[src/rtl/reg_group_pkg.sv]
// Shared definitions for the banked register group.
// Contents: interrupt context state enum, bank index constants, and the
// default data width and pc reset value used by reg_group_banked.
package reg_group_pkg;

  typedef enum logic [0:0] {
    ST_NORMAL,
    ST_IRQ
  } state_e;

  localparam logic BANK_MAIN   = 1'b0;
  localparam logic BANK_SHADOW = 1'b1;

  localparam int unsigned DATA_W_DEF = 32;
  localparam logic [31:0] PC_RST_DEF = 32'h0001_0000;

endpackage

[src/rtl/reg_group_bank.sv]
// One bank of general-purpose registers plus a flag register.
// Ports:
//   clk           clock, all updates on rising edge
//   clr           synchronous clear of every register in the bank
//   wr_en/wr_idx/wr_data   indexed GPR write port; indices >= GprNum are dropped
//   flag_wr_en/flag_wr_data  flag write port
//   gpr_all       flat read bus, register i at bits [i*DataW +: DataW]
//   flag          flag register
module reg_group_bank #(
  parameter int unsigned DataW  = 32,
  parameter int unsigned GprNum = 8
) (
  input  logic                     clk,
  input  logic                     clr,
  input  logic                     wr_en,
  input  logic [3:0]               wr_idx,
  input  logic [DataW-1:0]         wr_data,
  input  logic                     flag_wr_en,
  input  logic [DataW-1:0]         flag_wr_data,
  output logic [GprNum*DataW-1:0]  gpr_all,
  output logic [DataW-1:0]         flag
);

  logic [DataW-1:0] gpr_q [GprNum];
  logic [DataW-1:0] flag_q;

  always_ff @(posedge clk) begin
    if (clr) begin
      for (int unsigned i = 0; i < GprNum; i++) begin
        gpr_q[i] <= '0;
      end
      flag_q <= '0;
    end else begin
      // Out-of-range indices match no register and are silently dropped.
      for (int unsigned i = 0; i < GprNum; i++) begin
        if (wr_en && (32'(wr_idx) == i)) begin
          gpr_q[i] <= wr_data;
        end
      end
      if (flag_wr_en) begin
        flag_q <= flag_wr_data;
      end
    end
  end

  for (genvar g = 0; g < GprNum; g++) begin : g_rd
    assign gpr_all[g*DataW +: DataW] = gpr_q[g];
  end

  assign flag = flag_q;

endmodule

[src/rtl/reg_group_banked.sv]
// CPU core register group with interrupt context handling.
// Holds GPR_NUM general registers plus flag (banked), and the unbanked special
// registers pc, tpc, ipc, sp, tlb, sys. A two-state machine (NORMAL/IRQ) handles
// interrupt entry and return; pc and sys are saved/restored around the handler.
// Optional macro REG_GROUP_SHADOW_EN adds a second GPR+flag bank used while in IRQ.
// Ports:
//   clk, all_rst               clock and synchronous active-high reset
//   gpr_all, flag              active-bank GPRs (flat) and flag
//   pc, tpc, ipc, sp, tlb, sys special registers
//   wb_en/wb_idx/wb_data       indexed GPR write-back
//   back_*/back_*_ask          special register writes from write-back
//   loadorder_*                fetch-side pc/tpc/sys writes, pc_stop holds pc
//   interrupt_ask/_pc/_ipc     interrupt entry, iret_ask interrupt return
//   in_irq, irq_nest_err       state and nested-interrupt pulse
//   thisOrderAddress.. / next* pipeline tags delayed by one cycle
module reg_group_banked
  import reg_group_pkg::*;
#(
  parameter int unsigned        DATA_W  = DATA_W_DEF,
  parameter int unsigned        GPR_NUM = 8,
  parameter logic [DATA_W-1:0]  PC_RST  = DATA_W'(PC_RST_DEF)
) (
  input  logic                       clk,
  input  logic                       all_rst,
  output logic [GPR_NUM*DATA_W-1:0]  gpr_all,
  output logic [DATA_W-1:0]          flag,
  output logic [DATA_W-1:0]          pc,
  output logic [DATA_W-1:0]          tpc,
  output logic [DATA_W-1:0]          ipc,
  output logic [DATA_W-1:0]          sp,
  output logic [DATA_W-1:0]          tlb,
  output logic [DATA_W-1:0]          sys,
  input  logic                       wb_en,
  input  logic [3:0]                 wb_idx,
  input  logic [DATA_W-1:0]          wb_data,
  input  logic [DATA_W-1:0]          back_flag,
  input  logic [DATA_W-1:0]          back_tpc,
  input  logic [DATA_W-1:0]          back_ipc,
  input  logic [DATA_W-1:0]          back_sp,
  input  logic [DATA_W-1:0]          back_tlb,
  input  logic                       back_flag_ask,
  input  logic                       back_tpc_ask,
  input  logic                       back_ipc_ask,
  input  logic                       back_sp_ask,
  input  logic                       back_tlb_ask,
  input  logic [DATA_W-1:0]          loadorder_pc,
  input  logic [DATA_W-1:0]          loadorder_tpc,
  input  logic [DATA_W-1:0]          loadorder_sys,
  input  logic                       loadorder_tpc_ask,
  input  logic                       loadorder_sys_ask,
  input  logic                       pc_stop,
  input  logic                       interrupt_ask,
  input  logic [DATA_W-1:0]          interrupt_pc,
  input  logic [DATA_W-1:0]          interrupt_ipc,
  input  logic                       iret_ask,
  output logic                       in_irq,
  output logic                       irq_nest_err,
  input  logic [DATA_W-1:0]          thisOrderAddress,
  output logic [DATA_W-1:0]          nextOrderAddress,
  input  logic                       this_isRunning,
  output logic                       next_isRunning,
  input  logic                       interrupt,
  output logic                       next_interrupt,
  input  logic [7:0]                 interrupt_num,
  output logic [7:0]                 next_interrupt_num
);

  state_e            state_q;
  logic [DATA_W-1:0] pc_q, tpc_q, ipc_q, sp_q, tlb_q, sys_q, sys_save_q;
  logic              nest_err_q;
  logic [DATA_W-1:0] next_addr_q;
  logic              next_run_q, next_int_q;
  logic [7:0]        next_num_q;

  logic irq_entry, irq_return;
  logic gpr_wr_ok, flag_wr_ok;

  assign irq_entry  = (state_q == ST_NORMAL) && interrupt_ask;
  assign irq_return = (state_q == ST_IRQ) && iret_ask;
  // Entry drops every write of that cycle; return still lets GPR/flag land in bank 1.
  assign gpr_wr_ok  = wb_en && !irq_entry;
  assign flag_wr_ok = back_flag_ask && !irq_entry;

`ifdef REG_GROUP_SHADOW_EN
  logic                      active_bank;
  logic [GPR_NUM*DATA_W-1:0] gpr_b0, gpr_b1;
  logic [DATA_W-1:0]         flag_b0, flag_b1;

  // The shadow bank is in use exactly while the state is IRQ.
  assign active_bank = (state_q == ST_IRQ) ? BANK_SHADOW : BANK_MAIN;

  reg_group_bank #(
    .DataW  (DATA_W),
    .GprNum (GPR_NUM)
  ) u_bank0 (
    .clk          (clk),
    .clr          (all_rst),
    .wr_en        (gpr_wr_ok && (active_bank == BANK_MAIN)),
    .wr_idx       (wb_idx),
    .wr_data      (wb_data),
    .flag_wr_en   (flag_wr_ok && (active_bank == BANK_MAIN)),
    .flag_wr_data (back_flag),
    .gpr_all      (gpr_b0),
    .flag         (flag_b0)
  );

  reg_group_bank #(
    .DataW  (DATA_W),
    .GprNum (GPR_NUM)
  ) u_bank1 (
    .clk          (clk),
    .clr          (all_rst),
    .wr_en        (gpr_wr_ok && (active_bank == BANK_SHADOW)),
    .wr_idx       (wb_idx),
    .wr_data      (wb_data),
    .flag_wr_en   (flag_wr_ok && (active_bank == BANK_SHADOW)),
    .flag_wr_data (back_flag),
    .gpr_all      (gpr_b1),
    .flag         (flag_b1)
  );

  assign gpr_all = (active_bank == BANK_SHADOW) ? gpr_b1 : gpr_b0;
  assign flag    = (active_bank == BANK_SHADOW) ? flag_b1 : flag_b0;
`else
  reg_group_bank #(
    .DataW  (DATA_W),
    .GprNum (GPR_NUM)
  ) u_bank0 (
    .clk          (clk),
    .clr          (all_rst),
    .wr_en        (gpr_wr_ok),
    .wr_idx       (wb_idx),
    .wr_data      (wb_data),
    .flag_wr_en   (flag_wr_ok),
    .flag_wr_data (back_flag),
    .gpr_all      (gpr_all),
    .flag         (flag)
  );
`endif

  always_ff @(posedge clk) begin
    if (all_rst) begin
      state_q     <= ST_NORMAL;
      pc_q        <= PC_RST;
      tpc_q       <= '0;
      ipc_q       <= '0;
      sp_q        <= '0;
      tlb_q       <= '0;
      sys_q       <= '0;
      sys_save_q  <= '0;
      nest_err_q  <= 1'b0;
      next_addr_q <= '0;
      next_run_q  <= 1'b0;
      next_int_q  <= 1'b0;
      next_num_q  <= '0;
    end else begin
      nest_err_q  <= (state_q == ST_IRQ) && interrupt_ask;
      next_addr_q <= thisOrderAddress;
      next_run_q  <= this_isRunning;
      next_int_q  <= interrupt;
      next_num_q  <= interrupt_num;

      if (irq_entry) begin
        pc_q       <= interrupt_pc;
        ipc_q      <= interrupt_ipc;
        sys_save_q <= sys_q;
        sys_q      <= '0;
        state_q    <= ST_IRQ;
      end else begin
        if (back_sp_ask)  sp_q  <= back_sp;
        if (back_tlb_ask) tlb_q <= back_tlb;
        if (irq_return) begin
          pc_q    <= ipc_q;
          sys_q   <= sys_save_q;
          state_q <= ST_NORMAL;
        end else begin
          if (back_tpc_ask)           tpc_q <= back_tpc;
          else if (loadorder_tpc_ask) tpc_q <= loadorder_tpc;
          if (back_ipc_ask)           ipc_q <= back_ipc;
          if (loadorder_sys_ask)      sys_q <= loadorder_sys;
          if (!pc_stop)               pc_q  <= loadorder_pc;
        end
      end
    end
  end

  assign pc                 = pc_q;
  assign tpc                = tpc_q;
  assign ipc                = ipc_q;
  assign sp                 = sp_q;
  assign tlb                = tlb_q;
  assign sys                = sys_q;
  assign in_irq             = (state_q == ST_IRQ);
  assign irq_nest_err       = nest_err_q;
  assign nextOrderAddress   = next_addr_q;
  assign next_isRunning     = next_run_q;
  assign next_interrupt     = next_int_q;
  assign next_interrupt_num = next_num_q;

endmodule
[config.mk]
export PLATFORM = ihp-sg13g2
export DESIGN_NAME = reg_group_banked
export DESIGN_NICKNAME = d
export VERILOG_FILES = /design/src/rtl/reg_group_pkg.sv /design/src/rtl/reg_group_bank.sv /design/src/rtl/reg_group_banked.sv
export SDC_FILE = /design/constraint.sdc
export NUM_CORES = 1
export LEC_CHECK = 0
export BUFFER_PORTS_ARGS = -buffer_cell sg13g2_buf_2
export CAP_MARGIN = 5
export CORE_MARGIN = 30
export CORE_UTILIZATION = 47
export CTS_BUF_LIST = sg13g2_buf_8 sg13g2_buf_16
export DETAILED_ROUTE_END_ITERATION = 6
export GPL_ROUTABILITY_DRIVEN = 0
export PLACE_DENSITY = 0.83
export SYNTH_ARGS = -nofsm -noshare
export SYNTH_HDL_FRONTEND = slang
export SYNTH_HIERARCHICAL = 1
export SYNTH_SLANG_ARGS = --single-unit
[constraint.sdc]
create_clock -name clk -period 1.5 [get_ports clk]
set_input_delay 0.075 -clock clk [delete_from_list [all_inputs] [get_ports clk]]
set_output_delay 0.075 -clock clk [all_outputs]
set_load 0.1 [all_outputs]
# Yosys cells after proc, flatten, opt, wreduce, memory -nomap -nowiden
# Memory sizes are Yosys's and may differ from the RTL's.
# Index checks and enable logic that the tools add are counted.
dict set report op_classes {
  mux 46
  reduce_logical 24
  shifts 0
  add_sub_neg 0
  n_bitwise 11
  n_div 0
  n_eq_ne 9
  magnitude_cmp 0
  n_mul 0
}
# cell count
set op_table {}
lappend op_table {{32-bit two-way mux} 18}
lappend op_table {{1-bit two-way mux} 28}
lappend op_table {{4-bit by 3-bit == test with 1-bit output, second input constant} 4}
lappend op_table {{1-bit logical AND} 13}
lappend op_table {{4-bit by 2-bit == test with 1-bit output, second input constant} 2}
lappend op_table {{1-bit bitwise OR} 8}
lappend op_table {{2-bit nonzero test} 4}
lappend op_table {{2-bit AND reduction} 3}
lappend op_table {{4-bit by 1-bit == test with 1-bit output, second input constant} 1}
lappend op_table {{4-bit logical NOT} 1}
lappend op_table {{3-bit by 1-bit != test with 1-bit output, second input constant} 1}
lappend op_table {{1-bit NOT} 3}
lappend op_table {{3-bit AND reduction} 1}
lappend op_table {{2-bit != test, second input constant} 1}
lappend op_table {{2-bit OR reduction} 1}
lappend op_table {{1-bit logical NOT} 1}
dict set report totals {
  mem_count 1
  regBits 300
  mem_bits_ro 0
  latchBits 0
  ram_bits 256
  wordCells 105
}
# memory depth width rd rd_clocked_by_memory_dff write_ports line_no
set memory_table {}
lappend memory_table {u_bank0.gpr_q 8 32 8 0 8 reg_group_bank.sv:24} ;# logic [DataW-1:0] gpr_q [GprNum];

# Longest topological paths before layout
# Gate-level depths: netlist (run 1).
dict set report depth {
  word_depth 9
  mapped_depth 13
  ltp_nobuf 5
}

# Hierarchy
# Netlist (run 1), hierarchy kept.
# module cells_per_inst area_each_um2 seq_area_each_um2 instances
set modules_own_cells {}
lappend modules_own_cells {reg_group_bank 1132 24296.6 14108.8 1}
lappend modules_own_cells {reg_group_banked 1346 23483.8 13129.0 1}

# Least setup slack after synthesis (run 1)
# No wires, ideal clock.
dict set report synth_path {
  path_type {reg2reg}
  start {register state_q, in the netlist in_irq}
  end {memory u_bank0.gpr_q[5][1], in the netlist u_bank0/gpr_q[1][33]}
  synth_period_minus_slack_ps 1944
  setup_time_ps 118
  n_path_buf 8
  required_time_ps 1382
  t_arrival_ps 1826
  slack_ps -444
  stages_incl_launch_ff 14
  path_cell_list {dfrbpq_1 buf_8 nand2b_2 buf_8 buf_16 buf_4 buf_2 and2_1 nand2_1 buf_4 or4_1 buf_4 buf_8 mux2_1}
}
# item line_no
set synth_lines {}
lappend synth_lines {{start, declared} reg_group_banked.sv:68} ;# state_e state_q;
lappend synth_lines {{start signal, assigned} reg_group_banked.sv:143} ;# state_q <= ST_NORMAL;
lappend synth_lines {{start signal, assigned} reg_group_banked.sv:168} ;# state_q <= ST_IRQ;
lappend synth_lines {{start signal, assigned} reg_group_banked.sv:175} ;# state_q <= ST_NORMAL;
lappend synth_lines {{end, declared} reg_group_bank.sv:24}

==> results of run 1 <==
-- cells by family after synthesis --
family	Yosys count	share of synthesized area (%)
multiplexers	291	11.05
other	2	0.03038
AO/OA/AOI/OAI	320	6.459
buffers and inverters	244	5.939
AND/OR/NAND/NOR	1065	19.51
flip-flops	556	57.01
-- metal layers --
| layer | track usage, % | up-vias | wire length [µm] |
|---|---|---|---|
| Metal5 | 0.9471 | - | 3518 |
| Metal4 | 4.283 | 150 | 25650 |
| Metal3 | 23.70 | 2420 | 75650 |
| Metal2 | 40.57 | 13700 | 89640 |
| Metal1 | - | 12110 | - |
-- what timing repair did --
item                                    in CTS  in global routing
resized for setup                            4                 25
endpoints found under the setup margin       9                132
pin swaps                                    0                  1
cloned                                       0                  0
hold buffers                               294                  5
setup buffers                                0                  2
endpoints found under the hold margin      365                 10
-- cells in the final DEF (no fill, tap or decap), types with 2 or more instances in the layout --
| cell | count |
|---|---|
| a21oi_2 | 2 |
| nand2_1 | 257 |
| nand2_2 | 5 |
| nor3_1 | 96 |
| dfrbpq_1 | 555 |
| inv_1 | 4 |
| dlygate4sd3_1 | 299 |
| nand2b_1 | 102 |
| buf_2 | 990 |
| o21ai_1 | 95 |
| nor2_1 | 160 |
| or4_1 | 4 |
| or3_1 | 64 |
| a221oi_1 | 32 |
| nand3_1 | 2 |
| buf_8 | 10 |
| a21oi_1 | 190 |
| mux2_1 | 291 |
| nor3_2 | 3 |
| and2_2 | 3 |
| buf_16 | 97 |
| nor2b_1 | 267 |
| buf_4 | 24 |
| buf_1 | 235 |
| or2_1 | 2 |
| and2_1 | 63 |
| nand3b_1 | 32 |
| tiehi | 556 |
-- critical path, stage by stage, from the launching register on --
cell and delay [ns]:
dfrbpq_2 0.20, nand2b_2 0.18, and2_2 0.15, nand2b_1 0.08, buf_2 0.12, nand2b_1 0.10, buf_4 0.15, buf_2 0.17
mux2_1 0.24
-- stage by stage --
stage,util [%],TNS [ns],std cells,hold WS (ns),setup slack [ns]
after floorplan,-,-29.93,3032,0.1651,-0.2020
after global routing,68.86,-0.1486,4449,0.004842,-0.06242
final,68.86,-0.02465,4449,0.06585,-0.02465
after global placement,59.55,0,4049,0.2285,0.03437
after detailed placement,59.56,-0.009262,4050,0.2303,-0.007174
after CTS,68.68,0,4442,0.0002704,0.002800
-- cells in the mapped netlist, drive strengths merged --
master    n
nor3     99
nand3     2
or4       4
buf     239
nand2   262
nor2b   267
nand2b  103
or2       2
a21oi   192
nor2    161
nand3b   32
dfrbpq  556
or3      64
o21ai    95
inv       5
and4      1
nor4      1
a21o      1
and2     66
tiehi     2
a221oi   32
mux2    291
and3      1
-- final timing paths --
path | start | endpoint | slack [ns] | cells past startpoint
setup / recovery | in_irq | u_bank0/gpr_q[0][27] | -0.02 | 8
hold / removal | loadorder_pc[22] | pc[22] | 0.07 | 4
setup reg to reg | in_irq | u_bank0/gpr_q[0][27] | -0.02 | 8
hold reg to reg | pc[27] | pc[27] | 0.28 | 2
-- power by group --
group	internal (mW)	switching (mW)	total [mW]
clock network	9.40	5.00	14.4
logic	1.70	3.77	5.47
registers	20.8	0.272	21.0
-- registers in the layout, indices dropped and copies added (netlist names), 32 cells and up --
name	flops
sp	32
nextOrderAddress	32
u_bank0/gpr_q	256
pc	32
u_bank0/flag	32
ipc	32
tlb	32
tpc	32
sys	32
sys_save_q	32
-- area by class of cell --
cell class / instances / area share [%]
sequential: 556 / 39.15
timing repair buffer: 1558 / 23.22
clock inverter: 1 / 0.01565
inverter: 5 / 0.04172
multi-input combinational: 1676 / 25.46
tie: 556 / 5.799
clock buffer: 97 / 6.324
==> out/qor.txt, run 1 <==
Status: finished, violations left
Violated checks: max-fanout violations, negative setup slack
Vias per cell: 6.377
Hold Path Class: in -> reg
Final clock period utilization by the worst path: 101.6%
Clock Skew: 0.01521 ns
Crit path capture type: flop
CTS tree: done
WL/cell: 43.71 µm
Total wire length: 194500 µm
Startpoint types: flop
Area fraction of the dominant cell type after synthesis: 57.01%
Syn avg cell area: 19.28 µm²
YS warnings: 4
Root buf cell: buf_16
Residual DRC: 0
Gate Count Post-Synth: 2478
Largest net degree at the start of global routing: 17
TAP cells: 0
FP Rows: 84
Worst ir drop on vdd: 20760 µV
# fillers: 4032
Final hold violations: 0
Via count: 28370
Worst-path clk slew: 0.03 ns
Fraction of layout cells with a size suffix above 1: 25.62%
Number of global-route vias before repair: 26830
P_leak: 2645 nW
Initial core utilization: 47.29%
Fin crit period: 1.525 ns
Post-synthesis sequential area ratio: 57.01%
Area grow syn2layout: 45.63%
Crit Path Class: reg -> reg
Max cap viols: 0
Clk buf depth: 3
Num CTS Buffers: 87
Post-DP HPWL: 134400 µm
Final-stage net count: 4851
Power, Total: 40.90 mW
Power Density: 587.9 mW/mm²
Final Max Slew Viols: 0
Yosys reg bits: 556
Global-route wire length before repair: 258800 µm
Crit Path Max Fanout: 7
Die height: 378.8 µm
Finish-stage setup viols: 1
Critical Path AT: 1.73 ns
Input/output buffers: 934
1st-iter DRT viols: 2968
Cell area after layout: 0.06958 mm²
Synth Cell Area: 0.04778 mm²
Die span in x: 378.8 µm
FMAX: 0.6559 GHz
Area of the multi-input gates: 0.01771 mm²
Max-fanout violation count: 1
Core area: 0.1010 mm²
Area leader, netlist: dfrbpq_1
Clk Latency, worst-skew pair: 0.35 ns
CTS sink cnt: 556
Max_slew headroom: 84.38%
RSZ-0062 raised after global routing: yes
Final worst setup slack: -0.02465 ns
DRT antenna net count: 0
Worst EP required: 1.71 ns
Register area: 0.02724 mm²
IO Pins: 935
Synth cell types: 33
Router iterations before antenna repair: 5
Synth top area cells: dfrbpq_1 (57%), mux2_1 (11%), nor2b_1 (5.1%)
Ant diodes: 0
Worst-margin pin slew: 0.3918 ns
H-tree depth: 4
GR Util All Layers: 16.87%
Placed cell area: 0.06019 mm²
Die area: 0.1435 mm²
Initial antenna violation count: 2
Total grt overflow: 0
Note: power is estimated with default switching activity, not from simulation.
==> run 2, diff against run 1 <==
ABC_AREA = 1   (was not set)
==> out/qor.txt, run 2 <==
Sw Pwr: 9.856 mW (+9.0%)
Critical Path AT: 1.78 ns (+0.05 ns)
Die span in x: 382.9 µm (+1.1%)
Total wire length: 195700 µm (+0.66%)
Clock Skew: 0.03879 ns (+0.02359 ns)
Input/output buffers: 934 (unchanged)
Switching part of the total: 23.46% (+1.4 points)
Post-synthesis sequential area ratio: 55.59% (-1.4 points)
Area fraction of the dominant cell type after synthesis: 55.59% (-1.4 points)
CTS tree: done
Max FFs per register: 256 (unchanged)
Largest net degree at the start of global routing: 17 (unchanged)
Global-route wire length before repair: 260700 µm (+0.72%)
DRT antenna net count: 0 (unchanged)
Finish-stage setup viols: 3 (+2)
H-tree depth: 4 (unchanged)
Final clock period utilization by the worst path: 106.7% (+5.1 points)
Worst Setup Slack post-DPL: 0.1241 ns (+0.1313 ns)
Max-fanout violation count: 1 (unchanged)
Crit Path Max Fanout: 8 (+1)
Status: finished, violations left
Crit Path Class: reg -> reg
FP Rows: 85 (+1.2%)
P_leak: 2694 nW (+1.8%)
Synth top area cells: dfrbpq_1 (56%), nand2_1 (9.6%), nand3_1 (9.1%)
Die height: 382.9 µm (+1.1%)
Via count: 31290 (+10%)
Final worst setup slack: -0.1007 ns (-0.07604 ns)
Core area: 0.1036 mm² (+2.6%)
GR Util All Layers: 16.17% (-0.70 points)
Ys flop type: dfrbpq_1
1st-iter DRT viols: 3407 (+15%)
YS warnings: 4 (unchanged)
Final hold violations: 0 (unchanged)
Hold Path Class: in -> reg
Final Max Slew Viols: 0 (unchanged)
Clock power frac: 33.9% (-1.3 points)
Crit path capture type: flop
FMAX: 0.6247 GHz (-4.8%)
Final-stage net count: 5532 (+14%)
Yosys reg bits: 556 (unchanged)
Power Density: 592.6 mW/mm² (+0.80%)
Root buf cell: buf_16
Synth cell types: 23 (-30%)
IO Pins: 935 (unchanged)
Worst EP required: 1.68 ns (-0.03 ns)
Clk buf depth: 3 (unchanged)
Total grt overflow: 0 (unchanged)
Violated checks: max-fanout violations, negative setup slack
Gate Count Post-Synth: 3106 (+25%)
Worst-margin pin slew: 0.4036 ns (+0.01187 ns)
Count leader, synth: nand2_1
WL/cell: 38.15 µm (-13%)
Fin crit period: 1.601 ns (+0.07604 ns)
CTS sink cnt: 556 (unchanged)
Commonest cells after routing, fill and taps aside: buf_2 (991), nand2_1 (645), tiehi (556), dfrbpq_1 (555), nand3_1 (490)
Router iterations before antenna repair: 5 (unchanged)
Max cap viols: 0 (unchanged)
Fraction of layout cells with a size suffix above 1: 23.74% (-1.9 points)
Initial core utilization: 47.28% (about the same)
Hold slack final: 0.06988 ns (+0.004027 ns)
Max_slew headroom: 83.90% (-0.47 points)
Synth Cell Area: 0.04900 mm² (+2.5%)
Num CTS Buffers: 87 (unchanged)
Area leader, netlist: dfrbpq_1
TAP cells: 0 (unchanged)
Worst ir drop on vdd: 14490 µV (-30%)
Vias per cell: 6.098 (-4.4%)
Clk Latency, worst-skew pair: 0.36 ns (about the same)
Residual DRC: 0 (unchanged)
Die area: 0.1466 mm² (+2.1%)
Post-DP HPWL: 136900 µm (+1.8%)
Commonest cells post-synth: nand2_1 (645), dfrbpq_1 (556), nand3_1 (490), inv_1 (297), a21oi_1 (224)
Worst-path clk slew: 0.03 ns (about the same)
Number of global-route vias before repair: 28860 (+7.6%)
Commonest non-fill, non-tap cell in the layout: buf_2
Sequential share of power: 50.6% (-0.8 points)
Syn avg cell area: 15.78 µm² (-18%)
Startpoint types: flop
Initial antenna violation count: 1 (-1)
Area grow syn2layout: 44.68%
Internal power: 32.15 mW (+0.90%)
Largest register by flop count: u_bank0/gpr_q
Combinational share of power: 15.4% (+2.0 points)
run 2: what timing repair did:
action,CTS,global route
hold endpoints to repair,381,22
gates resized for setup,0,2
hold buffers,289,17
setup buffers,0,3
endpoints found under the setup margin,0,8
run 2: power groups by stage:
| stage | Sequential (mW) | Clock (mW) | Combinational [mW] |
|---|---|---|---|
| after floorplan | 23.6 | 0 | 1.76 |
| after global placement | 21.4 | 0 | 5.48 |
| after detailed placement | 21.4 | 0 | 5.55 |
| after CTS | 21.2 | 14.1 | 6.08 |
| after global routing | 21.3 | 14.8 | 6.74 |
| final | 21.3 | 14.3 | 6.47 |
run 2: routing by layer:
layer | global-route usage [%] | up-vias | wire, µm
Metal1 | - | 13870 | -
Metal2 | 39.57 | 14580 | 89730
Metal3 | 23.31 | 2670 | 77270
Metal4 | 3.061 | 170 | 25540
Metal5 | 0.6255 | - | 3189
run 2: cell families (layout without fill, tap and decap cells):
group / after synthesis / count (layout) / synth area share, %
buffers and inverters: 582 / 2052 / 10.35
and+or+nand+nor: 1549 / 1549 / 26.30
AOI/OAI and AO/OA: 417 / 417 / 7.732
DFF: 556 / 556 / 55.59
other: 2 / 557 / 0.02962
run 2: area by class of cell:
class / instances / area (µm²)
clock inverter: 1 / 10.89
clock buffer: 97 / 4400
multi-input combinational: 1966 / 16680
antenna: 1 / 5.443
sequential: 556 / 27240
inverter: 300 / 1646
timing repair buffer: 1654 / 16880
fill: 4392 / 32750
tie: 556 / 4035
run 2: critical path, cell delays in order (launching register included):
cell and delay [ns]:
dfrbpq_2 0.23, inv_4 0.04, nand2_2 0.05, buf_8 0.11, buf_1 0.17, nand2_1 0.13, o21ai_1 0.09, dlygate4sd3_1 0.43
nor2_1 0.06, nor2_1 0.13
run 2: final timing paths:
path	start	end	cells past startpoint	slack [ns]
worst max-delay path	in_irq	ipc[13]	9	-0.10
worst min-delay path	interrupt_pc[22]	pc[22]	5	0.07
worst max register to register	in_irq	ipc[13]	9	-0.10
worst min register to register	tlb[18]	tlb[18]	2	0.29
run 2: per-stage QoR:
step / power (mW) / setup TNS (ns) / cells / utilization [%] / cell area (µm²)
after floorplan: 25.35 / 0 / 3660 / - / 53030
after global placement: 26.84 / 0 / 4722 / 59.27 / 61430
after detailed placement: 26.93 / 0 / 4723 / 59.28 / 61440
after CTS: 41.43 / 0 / 5110 / 68.09 / 70570
after global routing: 42.84 / -0.1156 / 5131 / 68.40 / 70890
final: 42.01 / -0.1108 / 5131 / 68.40 / 70890
==> run 3, diff against run 2 <==
CTS_BUF_LIST = sg13g2_buf_8   (was sg13g2_buf_8 sg13g2_buf_16)
==> out/qor.txt, run 3 (same netlist as run 2, synthesis figures left out) <==
CTS tree: done
Max-fanout violation count: 1 (unchanged)
Clock Skew: 0.02040 ns (-0.01839 ns)
Worst Setup Slack post-DPL: 0.1241 ns (unchanged)
Wl on Metal2: 88840 µm (-0.99%)
Fin crit period: 1.495 ns (-0.1058 ns)
Metal2 Usage GRT: 39.36% (-0.21 points)
Dpl cells: 4723 (unchanged)
Critical Path AT: 1.76 ns (-0.02 ns)
Violated checks: max-fanout violations
Grt Metal4 use: 3.984% (+0.92 points)
Die area: 0.1466 mm² (unchanged)
Final clock period utilization by the worst path: 99.66% (-7.1 points)
Crit Path Max Fanout: 8 (unchanged)
Cell area after layout: 0.06968 mm² (-1.7%)
Post-DP HPWL: 136900 µm (unchanged)
Residual DRC: 0 (unchanged)
Num CTS Buffers: 87 (unchanged)
Core area: 0.1036 mm² (unchanged)
Commonest non-fill, non-tap cell in the layout: buf_2
Total grt overflow: 0 (unchanged)
Worst ir drop on vdd: 20320 µV (+40%)
H-tree depth: 4 (unchanged)
Max_slew headroom: 83.84% (about the same)
Clk buf depth: 3 (unchanged)
Largest net degree at the start of global routing: 17 (unchanged)
Wire length on Metal3: 77850 µm (+0.76%)
Initial antenna violation count: 0 (-1)
Global-route wire length before repair: 262700 µm (+0.77%)
Root buf cell: buf_8
Via count: 31130 (-0.50%)
CTS sink cnt: 556 (unchanged)
Hold Path Class: in -> reg
Die span in x: 382.9 µm (unchanged)
Worst-path clk slew: 0.04 ns (about the same)
Crit Path Class: reg -> reg
Vias per cell: 6.000 (-1.6%)
Crit path capture type: flop
Area of the multi-input gates: 0.01669 mm² (about the same)
Total Neg Setup Slack: 0 ns (+0.1108 ns)
DRT antenna net count: 0 (unchanged)
Largest register by flop count: u_bank0/gpr_q
Area grow syn2layout: 42.20%
FMAX: 0.6690 GHz (+7.1%)
Commonest cells after routing, fill and taps aside: buf_2 (1001), nand2_1 (643), tiehi (556), dfrbpq_1 (555), nand3_1 (490)
DR WL Metal4: 24240 µm (-5.1%)
Router iterations before antenna repair: 7 (+2)
Non-filler cells, final: 5189 (+1.1%)
Final worst setup slack: 0.005148 ns (+0.1058 ns)
Max cap viols: 0 (unchanged)
Finish-stage setup viols: 0 (-3)
Initial core utilization: 47.28% (unchanged)
Status: finished, violations left
Worst-margin pin slew: 0.4051 ns (+0.001488 ns)
TAP cells: 0 (unchanged)
Placed cell area: 0.06144 mm² (unchanged)
FP Rows: 85 (unchanged)
IO Pins: 935 (unchanged)
Clk Latency, worst-skew pair: 0.39 ns (+0.03 ns)
Reg2Reg Setup Slack: 0.005 ns (+0.11 ns)
Core Util, Final: 67.23% (-1.2 points)
RSZ-0062 raised after global routing: yes
P_leak: 2728 nW (+1.3%)
Final Max Slew Viols: 0 (unchanged)
Fraction of layout cells with a size suffix above 1: 23.75% (about the same)
WL/cell: 37.20 µm (-2.5%)
Max FFs per register: 256 (unchanged)
Global route hottest layer: Metal2
Final-stage net count: 5588 (+1.0%)
Die height: 382.9 µm (unchanged)
Input/output buffers: 934 (unchanged)
Metal3 capacity usage during global routing: 23.60% (+0.29 points)
Final hold violations: 0 (unchanged)
# fillers: 4468 (+1.7%)
1st-iter DRT viols: 3363 (-1.3%)
Number of global-route vias before repair: 29260 (+1.4%)
Total wire length: 193100 µm (-1.4%)
Startpoint types: flop
GR Util All Layers: 16.34% (+0.17 points)
Register area: 0.02724 mm² (unchanged)
Power Density: 525.4 mW/mm² (-11%)
Worst EP required: 1.77 ns (+0.09 ns)
[run 3: changes by cell type in the layout (fill, tap and decap cells not counted)]
| cell | change |
|---|---|
| inv_1 | +2 |
| buf_8 | +97 |
| buf_4 | +2 |
| buf_1 | -5 |
| inv_4 | -1 |
| inv_2 | +1 |
| dlygate4sd3_1 | +49 |
| buf_16 | -97 |
| nand2_2 | +2 |
| nand2_1 | -2 |
| buf_2 | +10 |
[run 3: layout make-up]
class                   count  area share [%]
flip-flops and latches    556           39.09
repair buffers           1710           25.49
multi-input cells        1966           23.95
tie cells                 556           5.791
clock buffers              97           3.284
inverters                 300           2.362
clock inverters             3         0.02604
diodes                      1        0.007812
[run 3: path summary, 6_finish.rpt]
check | startpoint | end | depth (start not counted)
hold / removal | back_tpc[2] | tpc[2] | 4
hold reg to reg | tlb[5] | tlb[5] | 2
setup / recovery | in_irq | sp[10] | 9
setup reg to reg | in_irq | sp[10] | 9
[run 3: critical path, stage by stage (launching register included)]
cell and delay [ns]:
dfrbpq_2 0.23, inv_4 0.04, nand2_2 0.05, buf_1 0.10
nand2_2 0.15, buf_8 0.14, buf_1 0.11, o21ai_1 0.12
a21oi_1 0.05, dlygate4sd3_1 0.38
[run 3: power by group]
group | switching, mW | internal, mW
registers | 0.316 | 20.9
logic | 4.70 | 1.88
clock network | 4.03 | 4.76
[run 3: metal layers]
metal,vias up,part of all wire [%]
Metal4,171,13
Metal2,14490,46
Metal1,13960,-
Metal3,2508,40
Metal5,-,1.1
[run 3: per-stage QoR]
step / hold slack (ns) / power [mW]
2_1_floorplan: 0.1651 / 25.35
3_3_place_gp: 0.2286 / 26.84
3_5_place_dp: 0.2294 / 26.93
4_1_cts: 0.0003146 / 36.07
5_1_grt: 0.001982 / 37.41
6_report: 0.04734 / 36.61
[run 3: what timing repair did]
| action | CTS | global route |
|---|---|---|
| setup buffers | 0 | 10 |
| hold endpoints to repair | 458 | 0 |
| endpoints found under the setup margin | 0 | 35 |
| hold buffers | 356 | 0 |
| gates resized for setup | 0 | 16 |
